$ cat src/rtl/pcie_req_initiator_if.sv
`default_nettype none
// ============================================================================
//  Module      : pcie_pkg / pcie_req_initiator_if
//  Description : TLP type encoding shared by both ends of the link, and the
//                bundle of client, request, completion and response signals
//                seen by the requester engine.
//                master modport : the requester engine (pcie_req_initiator)
//                slave  modport : its environment (client plus completer)
//                Ports grouped here:
//                  cmd_*  client command channel (valid/ready)
//                  req_*  MRd/MWr request channel (valid/ready)
//                  cpl_*  completion channel (valid/ready)
//                  rsp_*  client read-response channel (valid/ready)
//                  outstanding, err_unexp_cpl  status
//  Revision    : 1.0  initial release
// ============================================================================
package pcie_pkg;
  // Fmt/Type byte of a 3DW header. MRd encodes as zero, so a cleared
  // request register reads as an all-zero payload.
  typedef enum logic [7:0] {
    TLP_MRd = 8'h00,
    TLP_MWr = 8'h40
  } tlp_type_e;
endpackage

interface pcie_req_initiator_if
  import pcie_pkg::*;
#(
  parameter int ADDR_W   = 32,
  parameter int DATA_W   = 32,
  parameter int NUM_TAGS = 4
);
  localparam int C_CNT_W = $clog2(NUM_TAGS + 1);

  // client command
  logic              cmd_valid;
  logic              cmd_ready;
  logic              cmd_write;
  logic [ADDR_W-1:0] cmd_addr;
  logic [DATA_W-1:0] cmd_data;
  // request channel
  logic              req_valid;
  logic              req_ready;
  tlp_type_e         req_type;
  logic [7:0]        req_tag;
  logic [ADDR_W-1:0] req_addr;
  logic [DATA_W-1:0] req_data;
  // completion channel
  logic              cpl_valid;
  logic              cpl_ready;
  logic [2:0]        cpl_status;
  logic [7:0]        cpl_tag;
  logic [DATA_W-1:0] cpl_data;
  // client response
  logic              rsp_valid;
  logic              rsp_ready;
  logic [7:0]        rsp_tag;
  logic [DATA_W-1:0] rsp_data;
  logic [2:0]        rsp_status;
  // status
  logic [C_CNT_W-1:0] outstanding;
  logic               err_unexp_cpl;

  modport master (
    input  cmd_valid, cmd_write, cmd_addr, cmd_data,
    output cmd_ready,
    output req_valid, req_type, req_tag, req_addr, req_data,
    input  req_ready,
    input  cpl_valid, cpl_status, cpl_tag, cpl_data,
    output cpl_ready,
    output rsp_valid, rsp_tag, rsp_data, rsp_status,
    input  rsp_ready,
    output outstanding, err_unexp_cpl
  );

  modport slave (
    output cmd_valid, cmd_write, cmd_addr, cmd_data,
    input  cmd_ready,
    input  req_valid, req_type, req_tag, req_addr, req_data,
    output req_ready,
    output cpl_valid, cpl_status, cpl_tag, cpl_data,
    input  cpl_ready,
    input  rsp_valid, rsp_tag, rsp_data, rsp_status,
    output rsp_ready,
    input  outstanding, err_unexp_cpl
  );
endinterface
`default_nettype wire

$ cat src/rtl/pcie_req_initiator.sv
`default_nettype none
// ============================================================================
//  Module      : pcie_req_initiator
//  Description : Requester engine for the single-DW request/completion link.
//                Turns client read/write commands into MRd/MWr requests,
//                allocates a tag per read, matches completions to tags and
//                returns read data (or a timeout status) to the client.
//                Ports:
//                  clk, rst  clock and asynchronous active-high reset
//                  bus       pcie_req_initiator_if.master (cmd/req/cpl/rsp
//                            channels, outstanding count, drop pulse)
//  Revision    : 1.0  initial release
// ============================================================================
module pcie_req_initiator
  import pcie_pkg::*;
#(
  parameter int ADDR_W   = 32,
  parameter int DATA_W   = 32,
  parameter int NUM_TAGS = 4,
  parameter int TIMEOUT  = 64
) (
  input  logic                 clk,
  input  logic                 rst,
  pcie_req_initiator_if.master bus
);

  localparam int         C_TAG_W          = $clog2(NUM_TAGS);
  localparam int         C_AGE_W          = $clog2(TIMEOUT + 1);
  localparam int         C_CNT_W          = $clog2(NUM_TAGS + 1);
  localparam logic [2:0] C_STATUS_TIMEOUT = 3'b111;

  // request output register
  logic              req_valid_q;
  tlp_type_e         req_type_q;
  logic [7:0]        req_tag_q;
  logic [ADDR_W-1:0] req_addr_q;
  logic [DATA_W-1:0] req_data_q;

  // response output register
  logic              rsp_valid_q;
  logic [7:0]        rsp_tag_q;
  logic [DATA_W-1:0] rsp_data_q;
  logic [2:0]        rsp_status_q;

  // tag table
  logic [NUM_TAGS-1:0] tag_busy_q, tag_busy_d;
  logic [C_AGE_W-1:0]  age_q [NUM_TAGS];
  logic [C_CNT_W-1:0]  outstanding_q, outstanding_d;
  logic                err_unexp_q;

  // combinational helpers
  logic               w_free_exists;
  logic [C_TAG_W-1:0] w_free_idx;
  logic               w_exp_any;
  logic [C_TAG_W-1:0] w_exp_idx;
  logic               w_cmd_ready;
  logic               w_cmd_acc;
  logic               w_alloc;
  logic               w_cpl_ready;
  logic               w_cpl_acc;
  logic               w_cpl_in_range;
  logic [C_TAG_W-1:0] w_cpl_idx;
  logic               w_cpl_hit;
  logic               w_to_fire;
  logic [NUM_TAGS-1:0] w_set_vec;
  logic [NUM_TAGS-1:0] w_clr_vec;

  // Lowest-index free tag and lowest-index expired tag. Scanning downwards
  // lets the last hit (the lowest index) win. Only registered busy state is
  // looked at, so a tag freed this cycle cannot be handed out until the next.
  always_comb begin
    w_free_exists = 1'b0;
    w_free_idx    = '0;
    w_exp_any     = 1'b0;
    w_exp_idx     = '0;
    for (int i = NUM_TAGS - 1; i >= 0; i--) begin
      if (!tag_busy_q[i]) begin
        w_free_exists = 1'b1;
        w_free_idx    = C_TAG_W'(i);
      end
      if (tag_busy_q[i] && (age_q[i] == C_AGE_W'(TIMEOUT))) begin
        w_exp_any = 1'b1;
        w_exp_idx = C_TAG_W'(i);
      end
    end
  end

  assign w_cmd_ready = (!req_valid_q || bus.req_ready) && (bus.cmd_write || w_free_exists);
  assign w_cmd_acc   = bus.cmd_valid && w_cmd_ready;
  assign w_alloc     = w_cmd_acc && !bus.cmd_write;

  assign w_cpl_ready    = !rsp_valid_q || bus.rsp_ready;
  assign w_cpl_acc      = bus.cpl_valid && w_cpl_ready;
  assign w_cpl_in_range = (bus.cpl_tag < 8'(NUM_TAGS));
  assign w_cpl_idx      = bus.cpl_tag[C_TAG_W-1:0];
  assign w_cpl_hit      = w_cpl_acc && w_cpl_in_range && tag_busy_q[w_cpl_idx];

  // A timeout is reported only when the response register is free and no
  // completion (matching or not) is being taken this cycle, so a completion
  // for an expired-but-unreported tag always beats its own timeout.
  assign w_to_fire = w_cpl_ready && !bus.cpl_valid && w_exp_any;

  always_comb begin
    w_set_vec = '0;
    w_clr_vec = '0;
    if (w_alloc)   w_set_vec[w_free_idx] = 1'b1;
    if (w_cpl_hit) w_clr_vec[w_cpl_idx]  = 1'b1;
    if (w_to_fire) w_clr_vec[w_exp_idx]  = 1'b1;
    tag_busy_d    = (tag_busy_q & ~w_clr_vec) | w_set_vec;
    outstanding_d = '0;
    for (int i = 0; i < NUM_TAGS; i++) begin
      outstanding_d = outstanding_d + C_CNT_W'(tag_busy_d[i]);
    end
  end

  // Tag table. The age counts cycles since the accept cycle, which is
  // itself age 0, so the first value visible after allocation is 1. A read
  // accepted in cycle N therefore expires in N+TIMEOUT and is reported in
  // N+TIMEOUT+1.
  always_ff @(posedge clk or posedge rst) begin
    if (rst) begin
      tag_busy_q    <= '0;
      outstanding_q <= '0;
      for (int i = 0; i < NUM_TAGS; i++) begin
        age_q[i] <= '0;
      end
    end else begin
      tag_busy_q    <= tag_busy_d;
      outstanding_q <= outstanding_d;
      for (int i = 0; i < NUM_TAGS; i++) begin
        if (w_set_vec[i]) begin
          age_q[i] <= C_AGE_W'(1);
        end else if (tag_busy_q[i] && (age_q[i] != C_AGE_W'(TIMEOUT))) begin
          age_q[i] <= age_q[i] + 1'b1;
        end
      end
    end
  end

  // Request register: loads on accept, otherwise holds until req_ready.
  always_ff @(posedge clk or posedge rst) begin
    if (rst) begin
      req_valid_q <= 1'b0;
      req_type_q  <= TLP_MRd;
      req_tag_q   <= '0;
      req_addr_q  <= '0;
      req_data_q  <= '0;
    end else if (w_cmd_acc) begin
      req_valid_q <= 1'b1;
      req_type_q  <= bus.cmd_write ? TLP_MWr : TLP_MRd;
      req_tag_q   <= bus.cmd_write ? 8'h00 : 8'(w_free_idx);
      req_addr_q  <= bus.cmd_addr;
      req_data_q  <= bus.cmd_write ? bus.cmd_data : '0;
    end else if (bus.req_ready) begin
      req_valid_q <= 1'b0;
    end
  end

  // Response register: a matching completion or a timeout report loads it;
  // otherwise it holds until the client takes it.
  always_ff @(posedge clk or posedge rst) begin
    if (rst) begin
      rsp_valid_q  <= 1'b0;
      rsp_tag_q    <= '0;
      rsp_data_q   <= '0;
      rsp_status_q <= '0;
    end else if (w_cpl_hit) begin
      rsp_valid_q  <= 1'b1;
      rsp_tag_q    <= bus.cpl_tag;
      rsp_data_q   <= bus.cpl_data;
      rsp_status_q <= bus.cpl_status;
    end else if (w_to_fire) begin
      rsp_valid_q  <= 1'b1;
      rsp_tag_q    <= 8'(w_exp_idx);
      rsp_data_q   <= '0;
      rsp_status_q <= C_STATUS_TIMEOUT;
    end else if (bus.rsp_ready) begin
      rsp_valid_q  <= 1'b0;
    end
  end

  // Any accepted completion that did not match a busy tag was dropped.
  always_ff @(posedge clk or posedge rst) begin
    if (rst) begin
      err_unexp_q <= 1'b0;
    end else begin
      err_unexp_q <= w_cpl_acc && !w_cpl_hit;
    end
  end

  assign bus.cmd_ready     = w_cmd_ready;
  assign bus.req_valid     = req_valid_q;
  assign bus.req_type      = req_type_q;
  assign bus.req_tag       = req_tag_q;
  assign bus.req_addr      = req_addr_q;
  assign bus.req_data      = req_data_q;
  assign bus.cpl_ready     = w_cpl_ready;
  assign bus.rsp_valid     = rsp_valid_q;
  assign bus.rsp_tag       = rsp_tag_q;
  assign bus.rsp_data      = rsp_data_q;
  assign bus.rsp_status    = rsp_status_q;
  assign bus.outstanding   = outstanding_q;
  assign bus.err_unexp_cpl = err_unexp_q;

endmodule
`default_nettype wire

$ cat src/flat_wrapper.sv
// flat-port wrapper written by rule: the top's interface ports become plain ports
module pcie_req_initiator_flat import pcie_pkg::*;
#(
  parameter int ADDR_W   = 32,
  parameter int DATA_W   = 32,
  parameter int NUM_TAGS = 4,
  parameter int TIMEOUT  = 64
)
  (clk, rst, bus_cmd_valid, bus_cmd_write, bus_cmd_addr, bus_cmd_data, bus_cmd_ready, bus_req_valid, bus_req_type, bus_req_tag, bus_req_addr, bus_req_data, bus_req_ready, bus_cpl_valid, bus_cpl_status, bus_cpl_tag, bus_cpl_data, bus_cpl_ready, bus_rsp_valid, bus_rsp_tag, bus_rsp_data, bus_rsp_status, bus_rsp_ready, bus_outstanding, bus_err_unexp_cpl);
  pcie_req_initiator_if #(.ADDR_W(ADDR_W), .DATA_W(DATA_W), .NUM_TAGS(NUM_TAGS)) bus_i ();
  input  logic clk;
  input  logic rst;
  input wire logic [$bits(bus_i.cmd_valid)-1:0] bus_cmd_valid;
  input wire logic [$bits(bus_i.cmd_write)-1:0] bus_cmd_write;
  input wire logic [$bits(bus_i.cmd_addr)-1:0] bus_cmd_addr;
  input wire logic [$bits(bus_i.cmd_data)-1:0] bus_cmd_data;
  output wire logic [$bits(bus_i.cmd_ready)-1:0] bus_cmd_ready;
  output wire logic [$bits(bus_i.req_valid)-1:0] bus_req_valid;
  output wire logic [$bits(bus_i.req_type)-1:0] bus_req_type;
  output wire logic [$bits(bus_i.req_tag)-1:0] bus_req_tag;
  output wire logic [$bits(bus_i.req_addr)-1:0] bus_req_addr;
  output wire logic [$bits(bus_i.req_data)-1:0] bus_req_data;
  input wire logic [$bits(bus_i.req_ready)-1:0] bus_req_ready;
  input wire logic [$bits(bus_i.cpl_valid)-1:0] bus_cpl_valid;
  input wire logic [$bits(bus_i.cpl_status)-1:0] bus_cpl_status;
  input wire logic [$bits(bus_i.cpl_tag)-1:0] bus_cpl_tag;
  input wire logic [$bits(bus_i.cpl_data)-1:0] bus_cpl_data;
  output wire logic [$bits(bus_i.cpl_ready)-1:0] bus_cpl_ready;
  output wire logic [$bits(bus_i.rsp_valid)-1:0] bus_rsp_valid;
  output wire logic [$bits(bus_i.rsp_tag)-1:0] bus_rsp_tag;
  output wire logic [$bits(bus_i.rsp_data)-1:0] bus_rsp_data;
  output wire logic [$bits(bus_i.rsp_status)-1:0] bus_rsp_status;
  input wire logic [$bits(bus_i.rsp_ready)-1:0] bus_rsp_ready;
  output wire logic [$bits(bus_i.outstanding)-1:0] bus_outstanding;
  output wire logic [$bits(bus_i.err_unexp_cpl)-1:0] bus_err_unexp_cpl;
  assign bus_i.cmd_valid = bus_cmd_valid;
  assign bus_i.cmd_write = bus_cmd_write;
  assign bus_i.cmd_addr = bus_cmd_addr;
  assign bus_i.cmd_data = bus_cmd_data;
  assign bus_cmd_ready = bus_i.cmd_ready;
  assign bus_req_valid = bus_i.req_valid;
  assign bus_req_type = bus_i.req_type;
  assign bus_req_tag = bus_i.req_tag;
  assign bus_req_addr = bus_i.req_addr;
  assign bus_req_data = bus_i.req_data;
  assign bus_i.req_ready = bus_req_ready;
  assign bus_i.cpl_valid = bus_cpl_valid;
  assign bus_i.cpl_status = bus_cpl_status;
  assign bus_i.cpl_tag = bus_cpl_tag;
  assign bus_i.cpl_data = bus_cpl_data;
  assign bus_cpl_ready = bus_i.cpl_ready;
  assign bus_rsp_valid = bus_i.rsp_valid;
  assign bus_rsp_tag = bus_i.rsp_tag;
  assign bus_rsp_data = bus_i.rsp_data;
  assign bus_rsp_status = bus_i.rsp_status;
  assign bus_i.rsp_ready = bus_rsp_ready;
  assign bus_outstanding = bus_i.outstanding;
  assign bus_err_unexp_cpl = bus_i.err_unexp_cpl;
  pcie_req_initiator #(.ADDR_W(ADDR_W), .DATA_W(DATA_W), .NUM_TAGS(NUM_TAGS), .TIMEOUT(TIMEOUT)) u_core (.clk(clk), .rst(rst), .bus(bus_i));
endmodule
$ cat config.mk
export PLATFORM = asap7
export DESIGN_NAME = pcie_req_initiator_flat
export DESIGN_NICKNAME = d
export VERILOG_FILES = /design/src/rtl/pcie_req_initiator_if.sv /design/src/rtl/pcie_req_initiator.sv /design/src/flat_wrapper.sv
export SDC_FILE = /design/constraint.sdc
export NUM_CORES = 1
export LEC_CHECK = 0
export BUFFER_PORTS_ARGS = -buffer_cell BUFx2_ASAP7_75t_R
export CORE_MARGIN = 1.2
export CORE_UTILIZATION = 43
export CORNER = WC
export DETAILED_ROUTE_END_ITERATION = 10
export PLACE_DENSITY_LB_ADDON = 0.2
export SLEW_MARGIN = 20
export SYNTH_ARGS = -nofsm -noshare
export SYNTH_HDL_FRONTEND = slang
export SYNTH_SLANG_ARGS = --single-unit
export TNS_END_PERCENT = 1
$ cat constraint.sdc
# times in ps, capacitances in fF
create_clock -name clk -period 910 [get_ports clk]
set_clock_uncertainty 15 [all_clocks]
set_input_delay 91 -clock clk [delete_from_list [all_inputs] [get_ports clk]]
set_output_delay 91 -clock clk [all_outputs]
set_load 2 [all_outputs]
-- Word-level counts from Yosys, hierarchy flattened
Index checks and enable logic that the tools add are counted.
- flip-flop bits (word level): 161
- input port bits: 114
- output and inout bits: 131
- logic and storage cells: 126
- add/subtract/negate cells: 7
- $lt $le $gt $ge: 7
- eq/ne operators: 8
- multiplexer cells: 49
- bitwise gates (word level): 4
- reductions and logical operators: 35
- operators with widths (operator ; count):
    $mux W32 ; 3
    $mux W7 ; 9
    $add A7 B1 Y7 const B ; 4
    $eq A7 B7 Y1 const B ; 4
    $ne A7 B7 Y1 const B ; 4
    $logic_and A1 B1 Y1 ; 20
    $mux W2 ; 9
    $mux W1 ; 17
    $mux W8 ; 2
    $mux W4 ; 3
    $reduce_bool A2 Y1 ; 6
    $lt A2 B3 Y1 const B ; 3
    $lt A8 B3 Y1 const B ; 1
    $or A4 B4 Y4 ; 2
    $add A3 B1 Y3 ; 2
    $demux W1 S2 ; 3
    $ge A2 B1 Y1 const B ; 3
    $mux W3 ; 2
    $logic_not A1 Y1 ; 5
    $and A4 B4 Y4 ; 1
    $not A4 Y4 ; 1
    $logic_or A1 B1 Y1 ; 3
    $reduce_bool A3 Y1 ; 1
    $add A1 B1 Y2 ; 1
    $bmux W1 S2 ; 1

-- Longest topological paths before layout
Gate-level depths: netlist (run 1).
- word-level depth: 18
- mapped depth: 9
- gate-level depth less buffers: 8

-- Worst setup path before layout (run 1)
No wires, ideal clock.
- path type: reg2reg
- start point: register u_core.tag_busy_q[1]
- end point: register u_core.outstanding_q[1] (netlist: u_core.bus.outstanding[1])
- library setup time: 34.4 ps
- arrival time: 461.7 ps
- data required time: 860.6 ps
- setup slack: 398.9 ps
- cell stages (with the launch flop): 9
- buffers on the path: 1
- clock period less this slack: 511.1 ps
- cell sequence: DFFASRHQNx1 -> INVx1 -> AND5x2 -> NAND2x1 -> OA21x2 -> BUFx2 -> XNOR2x2 -> FAx1 -> XNOR2x2
- cells in the longest elaborated chain, start to end: 15
- elaborated cells between the ends (all ways): 37
- classes of those cells: add/sub (3); order compare (4); mux (17); bitwise (4); reduce/logical (9)
- ends and longest elaborated chain (element ; RTL line ; source):
    start, declared ; pcie_req_initiator.sv:46 ; logic [NUM_TAGS-1:0] tag_busy_q, tag_busy_d;
    start signal, assigned ; pcie_req_initiator.sv:128 ; tag_busy_q <= tag_busy_d;
    $logic_and A1 B1 Y1 ; pcie_req_initiator.sv:81 ; if (tag_busy_q[i] && (age_q[i] == C_AGE_W'(TIMEOUT))) begin
    $mux W2 (2 in series) ; pcie_req_initiator.sv:81 ;
    $lt A2 B3 Y1 (not written as such) / $ge A2 B1 Y1 (equally long branches) ; pcie_req_initiator.sv:108 ; if (w_to_fire) w_clr_vec[w_exp_idx] = 1'b1;
    $logic_and A1 B1 Y1 (not written as such) ; pcie_req_initiator.sv:108 ;
    $mux W1 (not written as such) ; pcie_req_initiator.sv:108 ;
    $demux W1 S2 ; pcie_req_initiator.sv:108 ;
    $or A4 B4 Y4 (no source line) ; -- ;
    $mux W4 ; pcie_req_initiator.sv:108 ;
    $not A4 Y4 ; pcie_req_initiator.sv:109 ; tag_busy_d = (tag_busy_q & ~w_clr_vec) | w_set_vec;
    $and A4 B4 Y4 ; pcie_req_initiator.sv:109 ;
    $or A4 B4 Y4 (*) ; pcie_req_initiator.sv:109 ;
    net u_core.tag_busy_d[1] ; pcie_req_initiator.sv:46 ;
    $add A1 B1 Y2 (*) ; pcie_req_initiator.sv:112 ; outstanding_d = outstanding_d + C_CNT_W'(tag_busy_d[i]);
    $add A3 B1 Y3 (*) (2 in series) ; pcie_req_initiator.sv:112 ;
    net u_core.outstanding_d[1] ; pcie_req_initiator.sv:48 ; logic [C_CNT_W-1:0] outstanding_q, outstanding_d;
    end signal, assigned ; pcie_req_initiator.sv:129 ; outstanding_q <= outstanding_d;
    end, declared ; pcie_req_initiator.sv:48 ;
The timed path passes the listed nets; every way through them passes the cells marked *. The select of a mux whose other input is x is not followed.
A chain may end at the register's enable or synchronous reset.

-- Worst setup path in the final report (run 1)
- start point: register u_core.tag_busy_q[2]
- end point: register u_core.req_data_q[21] (netlist: u_core.bus.req_data[21])
- cells in the longest elaborated chain, start to end: 6
- ends and longest elaborated chain (element ; RTL line ; source):
    $mux W1 (3 in series) ; pcie_req_initiator.sv:77 ; if (!tag_busy_q[i]) begin
    $logic_or A1 B1 Y1 ; pcie_req_initiator.sv:88 ; assign w_cmd_ready = (!req_valid_q || bus.req_ready) && (bus.cmd_write || w_free_exists);
    $logic_and A1 B1 Y1 ; pcie_req_initiator.sv:88 ;
    $logic_and A1 B1 Y1 ; pcie_req_initiator.sv:89 ; assign w_cmd_acc = bus.cmd_valid && w_cmd_ready;
    end signal, assigned ; pcie_req_initiator.sv:153 ; req_data_q <= bus.cmd_write ? bus.cmd_data : '0;
    end, declared ; pcie_req_initiator.sv:37 ; logic [DATA_W-1:0] req_data_q;
No other way between the ends.

==> flow_summary.ini, run 1 <==
[yosys]
yosys_warnings = 1
synth_top_area_share = 0.5469
yosysSeqAreaShare = 0.5469
yosys-top-cells-count = DFFASRHQNx1, INVx1, AO21x1
ys.flop_type = DFFASRHQNx1
synth_area_um2 = 98.43
syn_area_per_cell_um2 = 0.1491
synthArstFlopShare = 1.000
postSynthCellCount = 660
yosysMostFrequentCell = DFFASRHQNx1
yosys-top-cells-area = DFFASRHQNx1, AO21x1, INVx1, AND3x1, AO22x2
synth_seq_cells = 142
synth.distinct_cells = 39
synth_largest_area_cell = DFFASRHQNx1

[worst_setup_path]
critical_path_class = reg2reg
crit_fanout = 49
cpPeakStageDelay_ps = 149
cp_top_family = simple AND/OR/NAND/NOR gates
endpoint_kind = flip-flop
cp_num_buf_inv = 1
path_cells = OR3x1, OA22x2, NAND2x2, BUFx6f, AO21x1
critical-path-slowest-cell = DFFASRHQNx1
required_ps = 986
cp.arrival_ps = 707
start_kind = flip-flop

[finish]
fin_area_um2 = 135.2
nFillCells = 1146
drive_gt1_frac = 0.4306
syn2layout_area_growth_pct = 37.36
n_antenna_cell = 0
finalNetCount = 1233

[global_routing]
first_global_vias = 7273
grt_overflow_total = 0
grt_pass1_wl_um = 3675
grt_max_degree = 83
gr-usage-all-layers = 0.09284

[die]
ioPinCount = 245
rows = 55
die_h_um = 17.53
die_x_um = 17.53
dieArea_um2 = 307.3
core_area_um2 = 223.7
start_util = 0.4399

[detailed_routing]
drc_errors = 0
ant_nets = 0
wl_per_cell_um = 1.911
vias_per_cell = 6.293
via_count = 7809
firstDrtPassIters = 4
drt_iter0_drc = 150
routed_wl_um = 2371

[clock_network]
clock_sinks = 142
cts_root_buf = BUFx4
clk_latency_ps = 124
numCtsBuffers = 17
cts_hold_buf = 105
cts_resized = 0
cts.reportedPaths.clkPinSlew_ps = 26
htree_levels = 4
cts_buffer_depth = 2
cts_tree = done
postCtsSetupRepairBufs = 0

[timing]
worst_pin_slew_ps = 217.2
hold_viol_final = 0
min_period_ps = 631.5
setup_viol = 0
max_freq_mhz = 1584
rsz0062_at_grt = no
setup_tns_ps = 0
slew_headroom = 0.3213
slew_viol_final = 0
fin_crit_sh = 0.6939

[place]
placement.io_buffers = 225
dp_hpwl_um = 1700
gp_congestion = 0.5562
place_area_um2 = 120.7

[hold_path]
hold_path_class = in2reg

[run]
max-cap-violations = 0

[run_status]
outcome = complete, no violations

[pwr]
p_leak_nw = 1309
vdd_drop_max_v = 0.002009
power_density_nw_per_um2 = 4847
area by class of cell:
type	count	area, um^2	share of cell area
sequential	142	53.83	0.3981
tie	161	7.042	0.05209
multi-input combinational	326	33.96	0.2512
timing repair buffer	337	25.21	0.1865
inverter	133	5.861	0.04335
clock buffer	18	3.543	0.02621
clock inverter	14	2.552	0.01887
tap	110	3.208	0.02372
flip-flops by register name, summed over array words and instances (netlist names):
name,count
u_core.age_q,28
u_core.bus.err_unexp_cpl,1
u_core.bus.outstanding,3
u_core.bus.req_addr,32
u_core.bus.req_data,32
u_core.bus.req_tag,2
u_core.bus.req_type,1
u_core.bus.req_valid,1
u_core.bus.rsp_data,32
u_core.bus.rsp_status,3
u_core.bus.rsp_tag,2
u_core.bus.rsp_valid,1
u_core.tag_busy_q,4
worst reg2reg max path, delay by kind of cell (launching register included):
family                 cells  stage delay (ps)
DFF                        1              149
buffers and inverters      1               82
AOI/OAI and AO/OA          2              174
and+or+nand+nor            2              178
final timing paths:
check                                                  start                                  end  slack (ps)  depth (start not counted)
setup / recovery              u_core.tag_busy_q[2]$_DFF_PP0_  u_core.bus.req_data[21]$_DFFE_PP0P_         279                          5
hold / removal                               bus_cpl_data[3]   u_core.bus.rsp_data[3]$_DFFE_PP0P_           7                          3
setup reg to reg              u_core.tag_busy_q[2]$_DFF_PP0_  u_core.bus.req_data[21]$_DFFE_PP0P_         279                          5
hold reg to reg            u_core.bus.req_tag[0]$_DFFE_PP0P_    u_core.bus.req_tag[0]$_DFFE_PP0P_          70                          1
max in group asynchronous                                rst       u_core.tag_busy_q[2]$_DFF_PP0_         675                          6
min in group asynchronous                                rst   u_core.bus.req_addr[8]$_DFFE_PP0P_           8                          4
through the flow:
stage | cells | worst slack [ps] | power [W] | hold slack, ps | utilization
floorplan | 819 | 126.5 | 0.0004469 | 64.04 | -
global placement | 1100 | 299.3 | 0.0005114 | 67.73 | 0.5393
detailed placement | 1100 | 289.6 | 0.0005138 | 70.15 | 0.5393
CTS | 1237 | 282.1 | 0.0006575 | 1.424 | 0.6008
global route | 1241 | 260.5 | 0.0006801 | 0.7044 | 0.6043
finish | 1241 | 278.5 | 0.0006553 | 7.488 | 0.6043
cells by family (layout without fill, tap and decap cells):
logic type | count (synthesis) | in the layout | synth area share
buffers and inverters | 190 | 502 | 0.1072
AOI/OAI and AO/OA | 175 | 175 | 0.1933
DFF | 142 | 142 | 0.5469
and+or+nand+nor | 142 | 142 | 0.1364
xor gates and xnor gates | 8 | 8 | 0.01318
other | 2 | 161 | 0.0008888
adders and majority gates | 1 | 1 | 0.002074
routing by layer:
metal,GRT usage,up-vias,part of all wire,routed length (um)
M1,-,2875,-,-
M5,0.03845,0,0.065,153
M2,0.2095,4149,0.34,797
M3,0.1819,615,0.47,1115
M4,0.02776,170,0.13,304
M6,0,0,0,0
M7,0,-,0,0
layout by cell type, fill, tap and decap left out, drive strengths merged, types with 2 or more instances in the layout:
cell type and count:
AND2 13, AND3 56, AND4 6, AND5 3, AO21 71, AO22 32
AOI21 4, BUF 355, CKINVDC 5, DFFASRHQN 142, INV 142, NAND2 23
NOR2 4, OA21 39, OA211 4, OA22 4, OAI21 17, OR2 14
OR3 17, OR4 3, TIEHI 142, TIELO 19, XNOR2 6, XOR2 2
where the power goes:
| group | internal (W) | switching [W] | total, W |
|---|---|---|---|
| clock | 0.0000717 | 0.0000657 | 0.000137 |
| combinational | 0.000137 | 0.000133 | 0.000270 |
| sequential | 0.000215 | 0.0000317 | 0.000247 |
| total | 0.000424 | 0.000230 | 0.000655 |
Power figures use the tool's default switching activity.
==> run 2: changes to the inputs <==
- ABC_AREA: unset -> 1
- clock period: 910 -> 515 ps (I/O delays scaled with it)
==> run 2 against run 1 <==
Power is 81% higher. Core utilization increased by 6.3 points. Via count grew 15%. Non-clock buffer count up 232. Count of clock-buffer cells in the layout grew 1.
==> flow_summary.ini, run 2 <==
[die]
die_h_um = 17.69
ioPinCount = 245
core_area_um2 = 230.2
die_x_um = 17.69
start_util = 0.4364
dieArea_um2 = 312.8
rows = 56

[detailed_routing]
wl_m4_um = 242
wl_per_cell_um = 1.744
vias_per_cell = 6.005
drc_errors = 0
routed_wl_um = 2614
wl_m3_um = 1350
via_count = 9002
firstDrtPassIters = 4
drt_iter0_drc = 149
wl_m2_um = 882
ant_nets = 0

[worst_setup_path]
crit_fanout = 32
critical_path_class = reg2reg
endpoint_kind = flip-flop
required_ps = 591
cp.arrival_ps = 587
start_kind = flip-flop

[timing]
whs_ps = 5.953
max_freq_mhz = 1954
rsz0062_at_grt = yes
fin_crit_sh = 0.9936
worst_pin_slew_ps = 235.5
min_period_ps = 511.7
hold_viol_final = 0
fin_ws_ps = 3.274
slew_viol_final = 0
setup_viol = 0
slew_headroom = 0.2639

[finish]
final_common_cell = BUFx2
drive_gt1_frac = 0.4629
n_antenna_cell = 0
finalNetCount = 1489
syn2layout_area_growth_pct = 52.87
fin_util = 0.6670
fin_area_um2 = 153.6
mostFrequentLayoutCells = BUFx2, INVx1, DFFASRHQNx1, TIEHIx1

[place]
pre_cts_slack_ps = 8.410
dp_hpwl_um = 1723
placement.io_buffers = 225
gp_congestion = 0.5643
place_area_um2 = 125.5

[clock_network]
cts_tree = done
htree_levels = 4
clock_sinks = 142
numCtsBuffers = 17
cts.reportedPaths.clkPinSlew_ps = 25
clk_latency_ps = 126
cts_root_buf = BUFx4
cts_buffer_depth = 2

[yosys]
yosys_warnings = 1
yosysSeqAreaShare = 0.5358
synth_seq_cells = 142
yosys-top-cells-area = DFFASRHQNx1, INVx1, BUFx2, AND3x1, AO21x1
syn_area_per_cell_um2 = 0.1415
ys.flop_type = DFFASRHQNx1
synth_top_area_share = 0.5358
synth_largest_area_cell = DFFASRHQNx1
synthArstFlopShare = 1.000
postSynthCellCount = 710
yosysMostFrequentCell = INVx1
synth_area_um2 = 100.5
yosys-top-cells-count = INVx1, DFFASRHQNx1, BUFx2
synth.distinct_cells = 31

[pwr]
power_w = 0.001183
power_density_nw_per_um2 = 7702
vdd_drop_max_v = 0.003515
p_leak_nw = 1570

[hold_path]
hold_path_class = in2async

[global_routing]
grt_max_degree = 80
grt_overflow_total = 0
gr-usage-all-layers = 0.09866
grt_pass1_wl_um = 4062
first_global_vias = 8384

[run_status]
outcome = complete, no violations

[run]
max-cap-violations = 0
[run 2: changes by cell type in the layout (fill, tap and decap cells not counted), moves of 6 or more]
cell,change
AO22x1,+29
INVx1,+18
OR3x1,-7
OA21x2,-35
NAND2x1,+25
OR2x2,-8
AO22x2,-29
AND3x1,-6
AO32x1,+32
BUFx2,+222
AO21x1,-21
AOI21x1,+9
NOR2x1,+32
[run 2: critical path, cell delays in order (launching register included)]
cell	delay, ps
DFFASRHQNx1	94
BUFx2	45
NOR2x1	22
OAI21x1	21
NAND2x1	17
NAND2x1	32
BUFx3	50
AND2x2	39
BUFx5	52
AO32x1	49
BUFx2	28
[run 2: final cells by class]
class	instances	area [um^2]
Timing Repair Buffer	569	42.56
Tie cell	161	7.042
Inverter	155	6.940
Multi-Input combinational cell	328	33.55
Clock buffer	19	3.776
Fill cell	1198	76.66
Clock inverter	13	2.624
Sequential cell	142	53.83
Tap cell	112	3.266
[run 2: cells by family after synthesis]
| logic type | after synthesis | share of synthesized area |
|---|---|---|
| fa+ha+maj | 1 | 0.002032 |
| flops | 142 | 0.5358 |
| xor+xnor | 8 | 0.01277 |
| compound gates | 150 | 0.1646 |
| other cells | 2 | 0.0008707 |
| buf+inv | 238 | 0.1294 |
| simple gates | 169 | 0.1545 |
[run 2: timing repair]
action / 4_1_cts / 5_1_grt
gates resized for setup: 6 / 5
hold endpoints to repair: 184 / 36
hold buffers: 244 / 37
pin swaps: 0 / 5
setup buffers: 1 / 5
endpoints found under the setup margin: 2 / 33
[run 2: final timing paths]
check	from	to	slack (ps)	cells after the start
max	u_core.tag_busy_q[1]$_DFF_PP0_	u_core.bus.rsp_data[20]$_DFFE_PP0P_	3	10
min	rst	u_core.bus.req_addr[18]$_DFFE_PP0P_	6	4
max reg2reg	u_core.tag_busy_q[1]$_DFF_PP0_	u_core.bus.rsp_data[20]$_DFFE_PP0P_	3	10
min reg2reg	u_core.bus.req_addr[0]$_DFFE_PP0P_	u_core.bus.req_addr[0]$_DFFE_PP0P_	87	2
max in group asynchronous	rst	u_core.bus.req_addr[4]$_DFFE_PP0P_	300	5
min in group clk	bus_cpl_tag[1]	u_core.bus.rsp_tag[1]$_DFFE_PP0P_	7	5
[run 2: where the power goes]
group	internal, W	leakage [nW]	total, W	switching, W
sequential	0.000361	314	0.000396	0.0000352
combinational	0.000261	1150	0.000537	0.000275
clock	0.000133	102	0.000249	0.000116
total	0.000756	1570	0.00118	0.000426
[run 2: metrics by stage]
step	cells	setup TNS, ps
final	1499	0
after global routing	1499	-189.8
after CTS	1455	0
after detailed placement	1178	0
after global placement	1178	0
after floorplan	869	-56.50
[run 2: per-layer routing]
layer / global-route usage / share of wire / vias up
M3: 0.2067 / 0.52 / 687
M6: 0 / 0 / 0
M1: - / - / 3385
M2: 0.2107 / 0.34 / 4746
M4: 0.02638 / 0.093 / 184
M5: 0.03824 / 0.053 / 0
M7: 0 / 0 / -
==> run 3: changes to the inputs <==
- CORE_UTILIZATION: 43 -> 45
- PLACE_DENSITY: unset -> 0.75
- PLACE_DENSITY_LB_ADDON: 0.2 -> unset
- TNS_END_PERCENT: 1 -> unset
==> run 3 against run 2 <==
Combinational power about the same. Non-clock buffer count up 3. Flip-flop and latch count unchanged. Critical path depth up 2. Sequential share of layout area up 0.18 points. Maximum frequency about the same. Worst setup slack better by 0.27 ps. Worst hold slack worse by 0.73 ps. Critical path type unchanged.
==> flow_summary.ini, run 3 (synthesis gave the netlist of run 2 again) <==
[die]
core_area_um2 = 216.5
start_util = 0.4640
ioPinCount = 245
die_h_um = 17.34
die_x_um = 17.34
dieArea_um2 = 300.7
rows = 54

[worst_setup_path]
cpPeakStageDelay_ps = 99
crit_fanout = 3
r2r_end = u_core.bus.outstanding[1]$_DFF_PP0_
start_kind = flip-flop
crit_top_cell = NOR2x1
reg2reg_from = u_core.age_q[17]$_DFFE_PP0P_
endpoint_kind = flip-flop
cp.arrival_ps = 587
path_cells = NAND2x1, NOR2x1, NAND2x1, NOR2x1, INVx2, AOI21x1, AOI21x1, NOR2x1, XOR2x2, FAx1, INVx1, XOR2x2
critical-path-slowest-cell = DFFASRHQNx1
required_ps = 590
critical_path_class = reg2reg
reg2reg_depth = 12
r2r_setup_slack_ps = 4

[pwr]
p_sw_frac = 0.3643
p_sw_w = 0.0004288
pwr-share-seq = 0.339
combPwrFrac = 0.454
power.share.clock = 0.207
vdd_drop_max_v = 0.003208
power_density_nw_per_um2 = 7702
p_leak_nw = 1562
power_w = 0.001177
cell_internal_pwr_w = 0.0007466

[run_status]
outcome = complete, no violations

[finish]
mostFrequentLayoutCells = BUFx2, INVx1, DFFASRHQNx1, TIEHIx1
drive_gt1_frac = 0.4662
finalNetCount = 1492
finalNonFillerCells = 1498
syn2layout_area_growth_pct = 52.08
nFillCells = 979
seqCellArea_um2 = 53.83
n_antenna_cell = 0
final_common_cell = BUFx2
multi_input_area_um2 = 33.72
fin_util = 0.7057

[place]
gp_congestion = 0.5775
placed_cells = 1170
placement.io_buffers = 225
dp_hpwl_um = 1756

[global_routing]
first_global_vias = 8497
grt_pass1_wl_um = 4183
grt_overflow_total = 0
grt_max_degree = 74
gr-usage-all-layers = 0.1071

[hold_path]
whs_path_depth = 3
min_from = bus_cmd_valid
hold_path_class = in2reg
hold_path_end = u_core.bus.req_addr[23]$_DFFE_PP0P_

[clock_network]
clk_latency_ps = 123
numCtsBuffers = 17
cts.reportedPaths.clkPinSlew_ps = 25
cts_root_buf = BUFx4
cts_buffer_depth = 2
htree_levels = 4
clock_sinks = 142
cts_tree = done

[detailed_routing]
vias_per_cell = 6.052
via_count = 9066
drc_errors = 0
routed_wl_um = 2777
ant_nets = 0
wl_m4_um = 297
wl_per_cell_um = 1.854
wl_m3_um = 1443
drt_iter0_drc = 182
firstDrtPassIters = 4
wl_m2_um = 847
top_layer = M5

[timing]
slew_viol_final = 0
setup_viol = 0
max_freq_mhz = 1955
fin_crit_sh = 0.9931
whs_ps = 5.225
hold_viol_final = 0
slew_headroom = 0.2890
rsz0062_at_grt = yes
min_period_ps = 511.5
worst_pin_slew_ps = 227.5

[run]
max-cap-violations = 0
## run 3: cell types whose count changed in the layout (fill, tap and decap cells not counted), sizes merged
| cell | change |
|---|---|
| BUF | +4 |
| CKINVDC | -2 |
| INV | +1 |
## run 3: how the worst max path moves through the flow
stage                                         startpoint                             endpoint  depth (start not counted)
after floorplan           u_core.tag_busy_q[1]$_DFF_PP0_  u_core.bus.outstanding[1]$_DFF_PP0_                         12
after global placement    u_core.tag_busy_q[1]$_DFF_PP0_  u_core.bus.outstanding[1]$_DFF_PP0_                         11
after detailed placement  u_core.tag_busy_q[1]$_DFF_PP0_  u_core.bus.outstanding[1]$_DFF_PP0_                         11
after CTS                 u_core.tag_busy_q[0]$_DFF_PP0_  u_core.bus.outstanding[1]$_DFF_PP0_                         12
after global routing      u_core.tag_busy_q[1]$_DFF_PP0_  u_core.bus.outstanding[1]$_DFF_PP0_                         12
final                       u_core.age_q[17]$_DFFE_PP0P_  u_core.bus.outstanding[1]$_DFF_PP0_                         12
## run 3: cell type report
type	count	share of cell area
clock buffers	20	0.02500
clock inverters	12	0.01345
repair buffers	572	0.2763
tie cells	161	0.04609
inverters	155	0.04552
flip-flops and latches	142	0.3523
well taps	108	0.02061
multi-input cells	328	0.2207
## run 3: metrics by stage
stage / TNS [ps] / setup slack, ps / instance area (um^2)
after floorplan: -42.96 / -38.17 / 107.6
after global placement: 0 / 9.806 / 125.1
after detailed placement: -3.638 / -3.638 / 125.1
after CTS: 0 / 0.9635 / 149.2
after global routing: -220.3 / -18.71 / 152.8
final: 0 / 3.545 / 152.8
## run 3: repair_timing
| item | in CTS | in global routing |
|---|---|---|
| gates cloned | 0 | 0 |
| pin swaps | 2 | 10 |
| setup buffers | 6 | 12 |
| hold buffers | 243 | 35 |
| setup endpoints to repair | 2 | 50 |
| resized for setup | 8 | 6 |
| endpoints found under the hold margin | 174 | 35 |
## run 3: worst max-delay path: cells and delay by family (launching register included)
family	cells	cell delay [ps]
compound gates	2	52
xor+xnor	2	98
fa+ha+maj	1	31
buf+inv	2	46
flops	1	99
simple gates	5	136
## run 3: power by group through the flow
stage               clock [W]  combinational [W]  sequential [W]
CTS                  0.000245           0.000517        0.000398
global route         0.000253           0.000560        0.000404
detailed placement          0           0.000477        0.000404
floorplan                   0           0.000331        0.000411
global placement            0           0.000474        0.000401
finish               0.000243           0.000534        0.000399
## run 3: routing by layer
| layer | GRT usage | vias to the layer above |
|---|---|---|
| M5 | 0.04648 | 0 |
| M6 | 0 | 0 |
| M7 | 0 | - |
| M3 | 0.2319 | 779 |
| M2 | 0.2154 | 4703 |
| M1 | - | 3391 |
| M4 | 0.02922 | 193 |
